[config.mk]
export PLATFORM = asap7
export DESIGN_NAME = computer
export DESIGN_NICKNAME = d
export VERILOG_FILES = /design/src/rtl/computer.sv
export SDC_FILE = /design/constraint.sdc
export NUM_CORES = 1
export LEC_CHECK = 0
export BUFFER_PORTS_ARGS = -buffer_cell BUFx2_ASAP7_75t_R
export CAP_MARGIN = 20
export CORE_AREA = 1 1 18.9 19.1
export CORNER = TC
export CTS_CLUSTER_DIAMETER = 5
export DETAILED_ROUTE_END_ITERATION = 16
export DIE_AREA = 0 0 19.9 20.1
export REMOVE_ABC_BUFFERS = 1
export SETUP_SLACK_MARGIN = 20.0
export SLEW_MARGIN = 20
export SYNTH_ARGS = -nofsm -noshare
export SYNTH_HDL_FRONTEND = slang
export SYNTH_SLANG_ARGS = --single-unit
[constraint.sdc]
# times in ps, capacitances in fF
create_clock -name clk -period 370 [get_ports clk]
set_input_delay 55.5 -clock clk [delete_from_list [all_inputs] [get_ports clk]]
set_output_delay 55.5 -clock clk [all_outputs]
set_load 1 [all_outputs]
[src/rtl/computer.sv]
// Minimal 8-bit accumulator computer: 16-word RAM, A/B registers, flags and a five-state (T0-T4) control unit.
// Define OUT_TRACE_EN to print every new out_val from the OUT instruction.

module data_register #(
    parameter int DATA_WIDTH = 8
) (
    input  logic                  clk,
    input  logic                  reset,
    input  logic                  load,
    input  logic [DATA_WIDTH-1:0] d,
    output logic [DATA_WIDTH-1:0] latched_data
);
    // NOTE: sequential state is always assigned with <= so every register samples pre-edge values.
    always_ff @(posedge clk) begin
        if (reset)
            latched_data <= '0;
        else if (load)
            latched_data <= d;
    end
endmodule

module ram #(
    parameter int DATA_WIDTH = 8,
    parameter int ADDR_WIDTH = 4
) (
    input  logic                  clk,
    input  logic                  we,
    input  logic [ADDR_WIDTH-1:0] addr,
    input  logic [DATA_WIDTH-1:0] wdata,
    output logic [DATA_WIDTH-1:0] rdata
);
    localparam int DEPTH = 1 << ADDR_WIDTH;

    logic [DATA_WIDTH-1:0] mem [0:DEPTH-1];

    // NOTE: the array has no reset, so program contents survive a CPU reset and map onto plain RAM.
    always_ff @(posedge clk) begin
        if (we)
            mem[addr] <= wdata;
    end

    assign rdata = mem[addr];

    task automatic dump();
        for (int i = 0; i < DEPTH; i++)
            $display("mem[%0h] = %h", i, mem[i]);
    endtask
endmodule

module computer #(
    parameter int DATA_WIDTH = 8,
    parameter int ADDR_WIDTH = 4
) (
    input  logic                  clk,
    input  logic                  reset,
    output logic [DATA_WIDTH-1:0] out_val
);
    typedef enum logic [2:0] {T0, T1, T2, T3, T4} state_t;

    typedef enum logic [3:0] {
        OP_NOP = 4'h0, OP_LDA = 4'h1, OP_LDB = 4'h2, OP_ADD = 4'h3,
        OP_SUB = 4'h4, OP_STA = 4'h5, OP_LDI = 4'h6, OP_JMP = 4'h7,
        OP_JC  = 4'h8, OP_JZ  = 4'h9, OP_OUT = 4'hE, OP_HLT = 4'hF
    } opcode_t;

    state_t                state;
    logic [ADDR_WIDTH-1:0] pc;
    logic [ADDR_WIDTH-1:0] mar;
    logic [DATA_WIDTH-1:0] ir;
    logic                  c;
    logic                  z;
    logic                  halt;

    logic [DATA_WIDTH-1:0] a;
    logic [DATA_WIDTH-1:0] b;
    logic [DATA_WIDTH-1:0] ram_rdata;

    opcode_t               op;
    logic [ADDR_WIDTH-1:0] operand;
    logic [DATA_WIDTH-1:0] alu_b;
    logic [DATA_WIDTH:0]   sum;
    logic                  take_jump;

    logic                  load_a;
    logic                  load_b;
    logic [DATA_WIDTH-1:0] a_d;
    logic                  ram_we;

    assign op      = opcode_t'(ir[7:4]);
    assign operand = ir[ADDR_WIDTH-1:0];

    // SUB is A + ~B + 1, so the carry out reads as "no borrow".
    always_comb begin
        alu_b = (op == OP_SUB) ? ~b : b;
        sum   = {1'b0, a} + {1'b0, alu_b} + {{DATA_WIDTH{1'b0}}, (op == OP_SUB)};
    end

    assign take_jump = (op == OP_JMP) || (op == OP_JC && c) || (op == OP_JZ && z);

    // NOTE: every output of this block gets a default first, so no latches are inferred.
    always_comb begin
        load_a = 1'b0;
        load_b = 1'b0;
        a_d    = sum[DATA_WIDTH-1:0];
        ram_we = 1'b0;
        if (!halt && !reset) begin
            case (state)
                T2: begin
                    if (op == OP_LDI) begin
                        load_a = 1'b1;
                        a_d    = DATA_WIDTH'(operand);
                    end
                end
                T3: begin
                    case (op)
                        OP_LDA: begin
                            load_a = 1'b1;
                            a_d    = ram_rdata;
                        end
                        OP_ADD, OP_SUB: load_a = 1'b1;
                        OP_LDB:         load_b = 1'b1;
                        OP_STA:         ram_we = 1'b1;
                        default: ;
                    endcase
                end
                default: ;
            endcase
        end
    end

    ram #(.DATA_WIDTH(DATA_WIDTH), .ADDR_WIDTH(ADDR_WIDTH)) u_ram (
        .clk   (clk),
        .we    (ram_we),
        .addr  (mar),
        .wdata (a),
        .rdata (ram_rdata)
    );

    data_register #(.DATA_WIDTH(DATA_WIDTH)) u_register_A (
        .clk          (clk),
        .reset        (reset),
        .load         (load_a),
        .d            (a_d),
        .latched_data (a)
    );

    data_register #(.DATA_WIDTH(DATA_WIDTH)) u_register_B (
        .clk          (clk),
        .reset        (reset),
        .load         (load_b),
        .d            (ram_rdata),
        .latched_data (b)
    );

    // Once halted, nothing advances until reset; HLT parks the sequencer in T2.
    always_ff @(posedge clk) begin
        if (reset) begin
            state   <= T0;
            pc      <= '0;
            mar     <= '0;
            ir      <= '0;
            c       <= 1'b0;
            z       <= 1'b0;
            halt    <= 1'b0;
            out_val <= '0;
        end else if (!halt) begin
            case (state)
                T0: begin
                    mar   <= pc;
                    state <= T1;
                end
                T1: begin
                    ir    <= ram_rdata;
                    pc    <= pc + ADDR_WIDTH'(1);
                    state <= T2;
                end
                T2: begin
                    state <= T3;
                    case (op)
                        OP_LDA, OP_LDB, OP_STA: mar <= operand;
                        OP_JMP, OP_JC, OP_JZ: begin
                            if (take_jump)
                                pc <= operand;
                        end
                        OP_OUT: begin
                            out_val <= a;
`ifdef OUT_TRACE_EN
                            $display("out_val = %h", a);
`endif
                        end
                        OP_HLT: begin
                            halt  <= 1'b1;
                            state <= T2;
                        end
                        default: ;
                    endcase
                end
                T3: begin
                    state <= T4;
                    if (op == OP_ADD || op == OP_SUB) begin
                        c <= sum[DATA_WIDTH];
                        z <= (sum[DATA_WIDTH-1:0] == '0);
                    end
                end
                T4: state <= T0;
                default: state <= T0;
            endcase
        end
    end
endmodule

==> results.yml, run 1 <==
route:
  detail_route.vias_per_cell: 7.79
  m2_layer_wirelength_in_the_final_routing_um: 1340
  drcViolationCount: 0
  totalWireLength_um: 3170
  route.m3.wl_um: 1550
  number_of_antenna_violating_nets_in_the_routed_design: 0
  vias: 9992
  m4RoutedLength_um: 256
  routedWlPerCell_um: 2.47
  detailed_routing_iterations_pass_1: 4
  drt_first_iter_violations: 217
floorplan:
  placementRows: 66
  die_y_um: 20.1
  number_of_placed_i_o_pins: 10
  die-area_um2: 400
  floorplan.initialDensity_pct: 43.7
  die_width_um: 19.9
  core_area_um2: 319
worst_setup_path:
  critical_path_peak_fanout: 2
  worst-setup-path-type: "flop to flop"
  crit_chain: "AND2x4 > BUFx3 > AO31x2 > AND2x4 > FAx1 > AO211x2 > AO31x2 > XNOR2x2 > OR5x1 > OR3x1 > OAI21x1"
  reg2reg_setup_slack_ps: 5
  crit_path_leading_delay_family: "simple AND/OR/NAND/NOR gates"
  timing.critical_path.from_type: "flop"
  worstPathBufferInverterCount: 1
  crit_path_end: "z"
  worst_path_largest_cell_delay_ps: 56
  number_of_cells_on_the_critical_path: 11
  timing.rr.start: "ir[4]"
  worst_path_max_delay_cell: "DFFHQNx1_ASAP7_75t_R"
  cp.arrival_ps: 436
  reg2reg_depth: 11
  crit_path_launch: "ir[4]"
  timing.rr.end: "z"
  cp-end-kind: "flop"
  crit_required_ps: 442
logic_synthesis:
  synthCells: 1093
  postSynthRegisterBits: 178
  synth.cells.most_frequent: "178 x DFFHQNx1_ASAP7_75t_R, 146 x NAND2x1_ASAP7_75t_R, 105 x OA21x2_ASAP7_75t_R"
  synth_async_sr_flop_share_pct: 0
  synth-seq-area-share_pct: 37.3
  leading_post_synthesis_cells_by_cell_area: "DFFHQNx1_ASAP7_75t_R 37%, NAND2x1_ASAP7_75t_R 9.2%, OA21x2_ASAP7_75t_R 7.7%"
  syn_area_per_cell_um2: 0.127
  ys_types: 45
  yosysWarnings: 1
  synthFlopType: "DFFHQNx1_ASAP7_75t_R"
  yosys.cell_count.top_type: "DFFHQNx1_ASAP7_75t_R"
  synth_largest_area_cell: "DFFHQNx1_ASAP7_75t_R"
  yosys.area.top_type_share_pct: 37.3
  area_of_the_mapped_netlist_um2: 139
worst_hold_path:
  timing.hold.worst.class: "input port to flop"
  whs_path_depth: 3
global_route:
  grt_max_degree: 37
  number_of_global_route_vias_before_repair: 8446
  globalRouteOverflowTotal: 0
  grt_first_pass_wirelength_um: 4690
  grt_use_total_pct: 9.37
flow_run:
  drv_cap: 0
power:
  peakVddDrop_uv: 3510
  p_per_area_mw_per_mm2: 9600
  report.power.total_w: 0.00149
  p_leak_nw: 168
sta:
  hold_violations: 0
  maxSlewViolCount: 0
  setup_repair_after_global_routing_missed_its_margin: "yes"
  worst_clock_skew_ps: 7.74
  post-route-min-period_ps: 365
  final.period_utilization_pct: 98.6
  max_freq_mhz: 2740
  setup-violations-final: 0
  setup_slack_ps: 5.34
  relSlewSlack_pct: 44.2
  worst_pin_slew_ps: 179
  fin_setup_tns_ps: 0
status:
  status: "finished, final reports clean"
placement:
  dp_hpwl_um: 2020
  io_buffers: 9
  gp_congestion: 0.570
  dpl_cells: 1208
  dpl_worst_slack_ps: -10.4
cells_and_area:
  layoutNonFillerInstCount: 1282
  drive_above_1_share_pct: 38.2
  syn_to_final_growth_pct: 11.2
  finish.net_count: 1140
  num_antenna_cells: 0
clocking:
  root_buffer: "BUFx4_ASAP7_75t_R"
  cts.clk_slew.worst_paths_ps: 19
  worst_skew_pair.late_latency_ps: 89
  postCtsHoldBufs: 0
  clock_tree.htree_level_count: 4
  cts_max_path_buffers: 2
  cts_made_buffers: 17
  clock-sinks: 178
  tritoncts: "built"
-- through the flow --
stage	hold slack (ps)	util [%]	instance area [um2]
3_3_place_gp	51.6	44.5	142
4_1_cts	11.1	47.6	152
3_5_place_dp	51.9	44.5	142
5_1_grt	10.1	48.6	155
6_report	12.5	48.6	155
2_1_floorplan	50.2	-	132
-- cells in the final DEF, fill, tap and decap left out, types with 14 or more instances in the layout --
cell type,Yosys,final
DFFHQNx1_ASAP7_75t_R,178,177
NAND2x1_ASAP7_75t_R,146,147
OA21x2_ASAP7_75t_R,105,105
INVx1_ASAP7_75t_R,97,96
OA211x2_ASAP7_75t_R,91,91
BUFx3_ASAP7_75t_R,9,66
AO21x1_ASAP7_75t_R,66,63
AND3x1_ASAP7_75t_R,67,61
AOI21x1_ASAP7_75t_R,53,53
OR3x1_ASAP7_75t_R,49,50
AND2x2_ASAP7_75t_R,31,30
BUFx10_ASAP7_75t_R,0,20
NAND2x2_ASAP7_75t_R,11,17
OAI21x1_ASAP7_75t_R,17,17
NOR2x1_ASAP7_75t_R,15,15
BUFx6f_ASAP7_75t_R,16,15
XNOR2x2_ASAP7_75t_R,14,14
-- sequential cells by signal, summed over array words and instances (netlist names), 3 cells and up, named ones only --
name,count
pc,4
u_ram.mem,128
u_register_B.latched_data,8
mar,4
state,3
out_val,8
ir,8
u_register_A.latched_data,8
-- area by class of cell --
| cell class | instances | area, um2 |
|---|---|---|
| Fill cell | 1615 | 164 |
| Sequential cell | 178 | 51.9 |
| Multi-Input combinational cell | 739 | 76.7 |
| Tap cell | 132 | 3.85 |
| Clock inverter | 4 | 0.350 |
| Clock buffer | 28 | 6.79 |
| Inverter | 101 | 4.52 |
| Timing Repair Buffer | 100 | 10.7 |
-- power by group --
part / internal [W] / leakage (nW) / switching, W
Combinational: 0.000129 / 119 / 0.000138
Clock: 0.000397 / 10.9 / 0.000227
Sequential: 0.000585 / 38.5 / 0.0000114
Total: 0.00111 / 168 / 0.000377
-- worst reg2reg max path: stages, from the launching register on --
cell	delay (ps)
DFFHQNx1_ASAP7_75t_R	56
AND2x4_ASAP7_75t_R	26
BUFx3_ASAP7_75t_R	20
AO31x2_ASAP7_75t_R	23
AND2x4_ASAP7_75t_R	21
FAx1_ASAP7_75t_R	29
AO211x2_ASAP7_75t_R	34
AO31x2_ASAP7_75t_R	23
XNOR2x2_ASAP7_75t_R	36
OR5x1_ASAP7_75t_R	38
OR3x1_ASAP7_75t_R	31
OAI21x1_ASAP7_75t_R	12
-- per-layer routing --
metal  part of all wire, %  GRT usage (%)  up-vias
M1                       -              -     3843
M2                      42           24.0     5637
M3                      49           18.5      492
M4                     8.1           1.72       20
M5                    0.70           1.30        0
M6                       0              0        0
M7                       0              0        -
-- cell families (layout without fill, tap and decap cells) --
group / count (synthesis) / after routing / synth area share [%]
xor+xnor: 18 / 18 / 2.09
flops: 178 / 178 / 37.3
simple gates: 359 / 367 / 23.9
compound gates: 351 / 351 / 27.7
fa+ha+maj: 3 / 3 / 0.335
buf+inv: 184 / 233 / 8.65
-- what timing repair did --
item                       in CTS  in global routing
resized for setup              16                 29
setup endpoints to repair      34                 93
pin swaps                       8                 21
setup buffers                  13                 16
cloned                          7                  7
-- worst min-delay path by stage --
stage          slack, ps        startpoint          endpoint
2_1_floorplan         50             reset              halt
5_1_grt               10             reset             pc[1]
3_3_place_gp          52  u_ram.mem[11][4]  u_ram.mem[11][4]
4_1_cts               11             reset             pc[1]
6_report              13             reset             pc[1]
3_5_place_dp          52  u_ram.mem[11][4]  u_ram.mem[11][4]
No activity file was read; power rests on OpenSTA's default activity.
==> run 2: changes to the inputs <==
--- a/config.mk
+++ b/config.mk
@@ -7,11 +7,14 @@
 export LEC_CHECK = 0
 export BUFFER_PORTS_ARGS = -buffer_cell BUFx2_ASAP7_75t_R
 export CAP_MARGIN = 20
-export CORE_AREA = 1 1 18.9 19.1
+export CELL_PAD_IN_SITES_DETAIL_PLACEMENT = 1
+export CELL_PAD_IN_SITES_GLOBAL_PLACEMENT = 2
+export CORE_AREA = 1 1 20 20.2
 export CORNER = TC
 export CTS_CLUSTER_DIAMETER = 5
 export DETAILED_ROUTE_END_ITERATION = 16
-export DIE_AREA = 0 0 19.9 20.1
+export DIE_AREA = 0 0 21 21.2
+export PLACE_DENSITY_LB_ADDON = 0.1
 export REMOVE_ABC_BUFFERS = 1
 export SETUP_SLACK_MARGIN = 20.0
 export SLEW_MARGIN = 20
==> results.yml, run 2 (synthesis gave the netlist of run 1 again) <==
status:
  status: "finished, final reports clean"
floorplan:
  die_width_um: 21
  die-area_um2: 445
  floorplan.initialDensity_pct: 38.9
  core_area_um2: 358
  die_y_um: 21.2
  placementRows: 70
  number_of_placed_i_o_pins: 10
route:
  drt_first_iter_violations: 172
  routedWlPerCell_um: 2.72
  totalWireLength_um: 3490
  vias: 9837
  detail_route.vias_per_cell: 7.68
  number_of_antenna_violating_nets_in_the_routed_design: 0
  detailed_routing_iterations_pass_1: 4
  drcViolationCount: 0
clocking:
  root_buffer: "BUFx4_ASAP7_75t_R"
  clock_tree.htree_level_count: 4
  cts_max_path_buffers: 2
  tritoncts: "built"
  postCtsHoldBufs: 0
  clock-sinks: 178
  cts.clk_slew.worst_paths_ps: 17
  worst_skew_pair.late_latency_ps: 89
  cts_made_buffers: 17
sta:
  setup-violations-final: 0
  final.period_utilization_pct: 99.9
  post-route-min-period_ps: 370
  hold_violations: 0
  worst_clock_skew_ps: 7.36
  max_freq_mhz: 2710
  worst_pin_slew_ps: 167
  relSlewSlack_pct: 47.9
  maxSlewViolCount: 0
  setup_repair_after_global_routing_missed_its_margin: "yes"
power:
  p_leak_nw: 163
  p_per_area_mw_per_mm2: 9310
  report.power.total_w: 0.00142
  peakVddDrop_uv: 3110
cells_and_area:
  num_antenna_cells: 0
  layout.cells.most_common: "DFFHQNx1_ASAP7_75t_R"
  number_of_flip_flops_under_the_largest_register_name: 128
  finish.net_count: 1133
  drive_above_1_share_pct: 37.2
  mostFrequentLayoutCells: "177 x DFFHQNx1_ASAP7_75t_R, 148 x NAND2x1_ASAP7_75t_R, 105 x OA21x2_ASAP7_75t_R"
  syn_to_final_growth_pct: 9.75
  registers.top_by_ff_count: "u_ram.mem"
  fin_util_pct: 42.6
  fin_area_um2: 153
  layoutNonFillerInstCount: 1281
worst_setup_path:
  worst_path_largest_cell_delay_ps: 58
  timing.rr.start: "ir[7]"
  reg2reg_setup_slack_ps: 0.3
  crit_path_end: "z"
  crit_top_cell: "XNOR2x2_ASAP7_75t_R"
  critical_path_peak_fanout: 2
  reg2reg_depth: 10
  crit_path_leading_delay_family: "simple AND/OR/NAND/NOR gates"
  worstPathBufferInverterCount: 0
  worst_path_max_delay_cell: "DFFHQNx1_ASAP7_75t_R"
  timing.critical_path.from_type: "flop"
  cp.arrival_ps: 442
  crit_path_launch: "ir[7]"
  number_of_cells_on_the_critical_path: 10
  worst-setup-path-type: "flop to flop"
  cp-end-kind: "flop"
  timing.rr.end: "z"
  crit_chain: "AND2x4 > AND3x4 > XNOR2x2 > FAx1 > AO211x2 > AO31x2 > XNOR2x2 > OR5x1 > OR3x1 > OAI21x1"
  crit_required_ps: 442
global_route:
  grt_first_pass_wirelength_um: 5070
  grt_max_degree: 37
  grt_use_total_pct: 9.33
  number_of_global_route_vias_before_repair: 8695
  globalRouteOverflowTotal: 0
flow_run:
  drv_cap: 0
worst_hold_path:
  timing.hold.worst.class: "input port to flop"
placement:
  placed_area_um2: 142
  gp_congestion: 0.551
  io_buffers: 9
  dpl_cells: 1220
  dp_hpwl_um: 2370
==> run 2: area by class of cell <==
| type | count | area (um2) |
|---|---|---|
| sequential | 178 | 51.9 |
| fill | 2203 | 205 |
| inverter | 101 | 4.51 |
| clock buffer | 27 | 6.04 |
| multi-input combinational | 736 | 76.3 |
| timing repair buffer | 96 | 9.72 |
| clock inverter | 3 | 0.219 |
| tap | 140 | 4.08 |
==> run 2: per-layer routing <==
metal / up-vias / GRT usage [%] / wire length [um]
M7: - / 0 / 0
M6: 0 / 0 / 0
M5: 0 / 1.66 / 37
M4: 24 / 1.48 / 102
M3: 225 / 20.0 / 1860
M2: 5763 / 21.9 / 1490
M1: 3825 / - / -
==> run 2: worst register-to-register path, stage by stage (launching register included) <==
cell and delay, ps:
DFFHQNx1_ASAP7_75t_R 58, AND2x4_ASAP7_75t_R 25, AND3x4_ASAP7_75t_R 28, XNOR2x2_ASAP7_75t_R 37, FAx1_ASAP7_75t_R 30, AO211x2_ASAP7_75t_R 35, AO31x2_ASAP7_75t_R 24, XNOR2x2_ASAP7_75t_R 37
OR5x1_ASAP7_75t_R 38, OR3x1_ASAP7_75t_R 31, OAI21x1_ASAP7_75t_R 12
==> run 2: per-stage QoR <==
stage / setup slack [ps] / setup TNS (ps) / hold WS [ps]
after floorplan: -385 / -12531 / 50.2
after global placement: -3.54 / -3.54 / 51.5
after detailed placement: -6.04 / -6.04 / 52.8
after CTS: 0.941 / 0 / 8.63
after global routing: -6.78 / -6.78 / 8.81
final: 0.317 / 0 / 12.7
==> run 2: worst min-delay path by stage <==
stage / start / to / slack (ps) / cells past startpoint
3_3_place_gp: u_ram.mem[11][4] / u_ram.mem[11][4] / 52 / 1
2_1_floorplan: reset / halt / 50 / 1
4_1_cts: reset / halt / 9 / 3
3_5_place_dp: u_ram.mem[2][2] / u_ram.mem[2][2] / 53 / 1
6_report: reset / halt / 13 / 3
5_1_grt: reset / halt / 9 / 3
==> run 2: repair_timing <==
action,4_1_cts,5_1_grt
gates cloned,1,6
setup buffers,7,17
pin swaps,7,8
resized for setup,10,20
endpoints found under the setup margin,28,62
==> run 2: power breakdown <==
part | leakage (nW) | internal [W] | switching [W]
logic | 116 | 0.000125 | 0.000139
registers | 38.5 | 0.000586 | 0.0000104
clock network | 9.39 | 0.000346 | 0.000216
==> run 3: changes to the inputs <==
--- a/config.mk
+++ b/config.mk
@@ -5,7 +5,8 @@
 export SDC_FILE = /design/constraint.sdc
 export NUM_CORES = 1
 export LEC_CHECK = 0
-export BUFFER_PORTS_ARGS = -buffer_cell BUFx2_ASAP7_75t_R
+export ABC_AREA = 0
+export BUFFER_PORTS_ARGS = -buffer_cell BUFx4_ASAP7_75t_R
 export CAP_MARGIN = 20
 export CELL_PAD_IN_SITES_DETAIL_PLACEMENT = 1
 export CELL_PAD_IN_SITES_GLOBAL_PLACEMENT = 2
==> results.yml, run 3 (synthesis gave the netlist of run 1 again) <==
sta:
  max_freq_mhz: 2660
  worst_pin_slew_ps: 174
  fin_setup_tns_ps: -6.43
  worst_clock_skew_ps: 7.00
  relSlewSlack_pct: 45.6
  setup_repair_after_global_routing_missed_its_margin: "yes"
  final.period_utilization_pct: 102
  setup_slack_ps: -6.43
  setup-violations-final: 1
  fin_worst_hold_slack_ps: 17.5
  maxSlewViolCount: 0
  hold_violations: 0
  post-route-min-period_ps: 376
placement:
  placed_area_um2: 143
  dpl_cells: 1224
  dp_hpwl_um: 2380
  gp_congestion: 0.551
  io_buffers: 9
route:
  drcViolationCount: 0
  routedWlPerCell_um: 2.77
  number_of_antenna_violating_nets_in_the_routed_design: 0
  totalWireLength_um: 3590
  drt_first_iter_violations: 235
  detailed_routing_iterations_pass_1: 4
  detail_route.vias_per_cell: 7.73
  vias: 10022
floorplan:
  die-area_um2: 445
  core_area_um2: 358
  die_y_um: 21.2
  placementRows: 70
  floorplan.initialDensity_pct: 38.9
  number_of_placed_i_o_pins: 10
  die_width_um: 21
cells_and_area:
  layoutNonFillerInstCount: 1297
  registers.top_by_ff_count: "u_ram.mem"
  syn_to_final_growth_pct: 11.5
  mostFrequentLayoutCells: "177 x DFFHQNx1_ASAP7_75t_R, 145 x NAND2x1_ASAP7_75t_R, 105 x OA21x2_ASAP7_75t_R"
  number_of_flip_flops_under_the_largest_register_name: 128
  fin_area_um2: 155
  drive_above_1_share_pct: 38.6
  finish.net_count: 1147
  num_antenna_cells: 0
  layout.cells.most_common: "DFFHQNx1_ASAP7_75t_R"
global_route:
  grt_first_pass_wirelength_um: 5130
  number_of_global_route_vias_before_repair: 8830
  grt_use_total_pct: 9.45
  grt_max_degree: 37
  globalRouteOverflowTotal: 0
power:
  peakVddDrop_uv: 2850
  report.power.total_w: 0.00138
  p_per_area_mw_per_mm2: 8890
  p_leak_nw: 169
worst_setup_path:
  worst-setup-path-type: "flop to flop"
  critical_path_peak_fanout: 2
  timing.critical_path.from_type: "flop"
  crit_required_ps: 442
  cp.arrival_ps: 449
  cp-end-kind: "flop"
clocking:
  worst_skew_pair.late_latency_ps: 89
  clock-sinks: 178
  cts.clk_slew.worst_paths_ps: 18
  postCtsHoldBufs: 0
  cts_made_buffers: 17
  clock_tree.htree_level_count: 4
  tritoncts: "built"
  cts_max_path_buffers: 2
  root_buffer: "BUFx4_ASAP7_75t_R"
flow_run:
  drv_cap: 0
status:
  status: "complete, but fails checks"
  violations: "setup timing"
worst_hold_path:
  timing.hold.worst.class: "input port to flop"
==> run 3: cell types whose count changed in the layout (fill, tap and decap cells not counted), sizes merged <==
cell	before	now
CKINVDC	0	2
BUF	123	131
NAND2	162	163
INV	104	109
==> run 3: area by class of cell <==
cell class              count  area (um2)
fillers                  2182         203
inverters                 101        4.52
clock inverters            10        1.49
multi-input cells         737        76.4
clock buffers              22        4.27
well taps                 140        4.08
flip-flops and latches    178        51.9
repair buffers            109        12.6
==> run 3: repair_timing <==
action / in CTS / in global routing
resized for setup: 21 / 34
setup buffers: 17 / 12
pin swaps: 14 / 31
gates cloned: 5 / 8
endpoints found under the setup margin: 31 / 74
==> run 3: worst paths after layout <==
| path | to | slack [ps] | cells after the start | start |
|---|---|---|---|---|
| setup reg to reg | z | -6 | 10 | ir[4] |
| hold reg to reg | u_ram.mem[11][4] | 51 | 1 | u_ram.mem[11][4] |
| hold / removal | halt | 18 | 3 | reset |
| setup / recovery | z | -6 | 10 | ir[4] |
==> run 3: layer usage <==
layer	global-route usage, %	vias to the layer above	routed length (um)	part of all wire (%)
M1	-	3854	-	-
M2	22.2	5885	1540	43
M3	20.4	261	1900	53
M4	1.64	22	130	3.6
M5	1.24	0	23	0.64
M6	0	0	0	0
M7	0	-	0	0
==> run 3: power breakdown <==
group	total [W]	internal, W	switching [W]
registers	0.000595	0.000584	0.0000102
logic	0.000291	0.000144	0.000148
clock network	0.000495	0.000255	0.000240
==> run 3: stage by stage <==
| step | util [%] | setup WS [ps] |
|---|---|---|
| 4_1_cts | 42.4 | -6.21 |
| 3_5_place_dp | 39.9 | -10.5 |
| 5_1_grt | 43.3 | -16.9 |
| 2_1_floorplan | - | -385 |
| 6_report | 43.3 | -6.43 |
| 3_3_place_gp | 39.9 | -4.15 |
==> run 3: worst max-delay path, stage by stage, from the launching register on <==
cell,delay (ps)
DFFHQNx1_ASAP7_75t_R,58
AND2x4_ASAP7_75t_R,25
AND3x4_ASAP7_75t_R,28
XNOR2x2_ASAP7_75t_R,38
FAx1_ASAP7_75t_R,32
AO211x2_ASAP7_75t_R,35
AO31x2_ASAP7_75t_R,24
XNOR2x2_ASAP7_75t_R,37
OR5x1_ASAP7_75t_R,39
OR3x1_ASAP7_75t_R,33
OAI21x1_ASAP7_75t_R,13
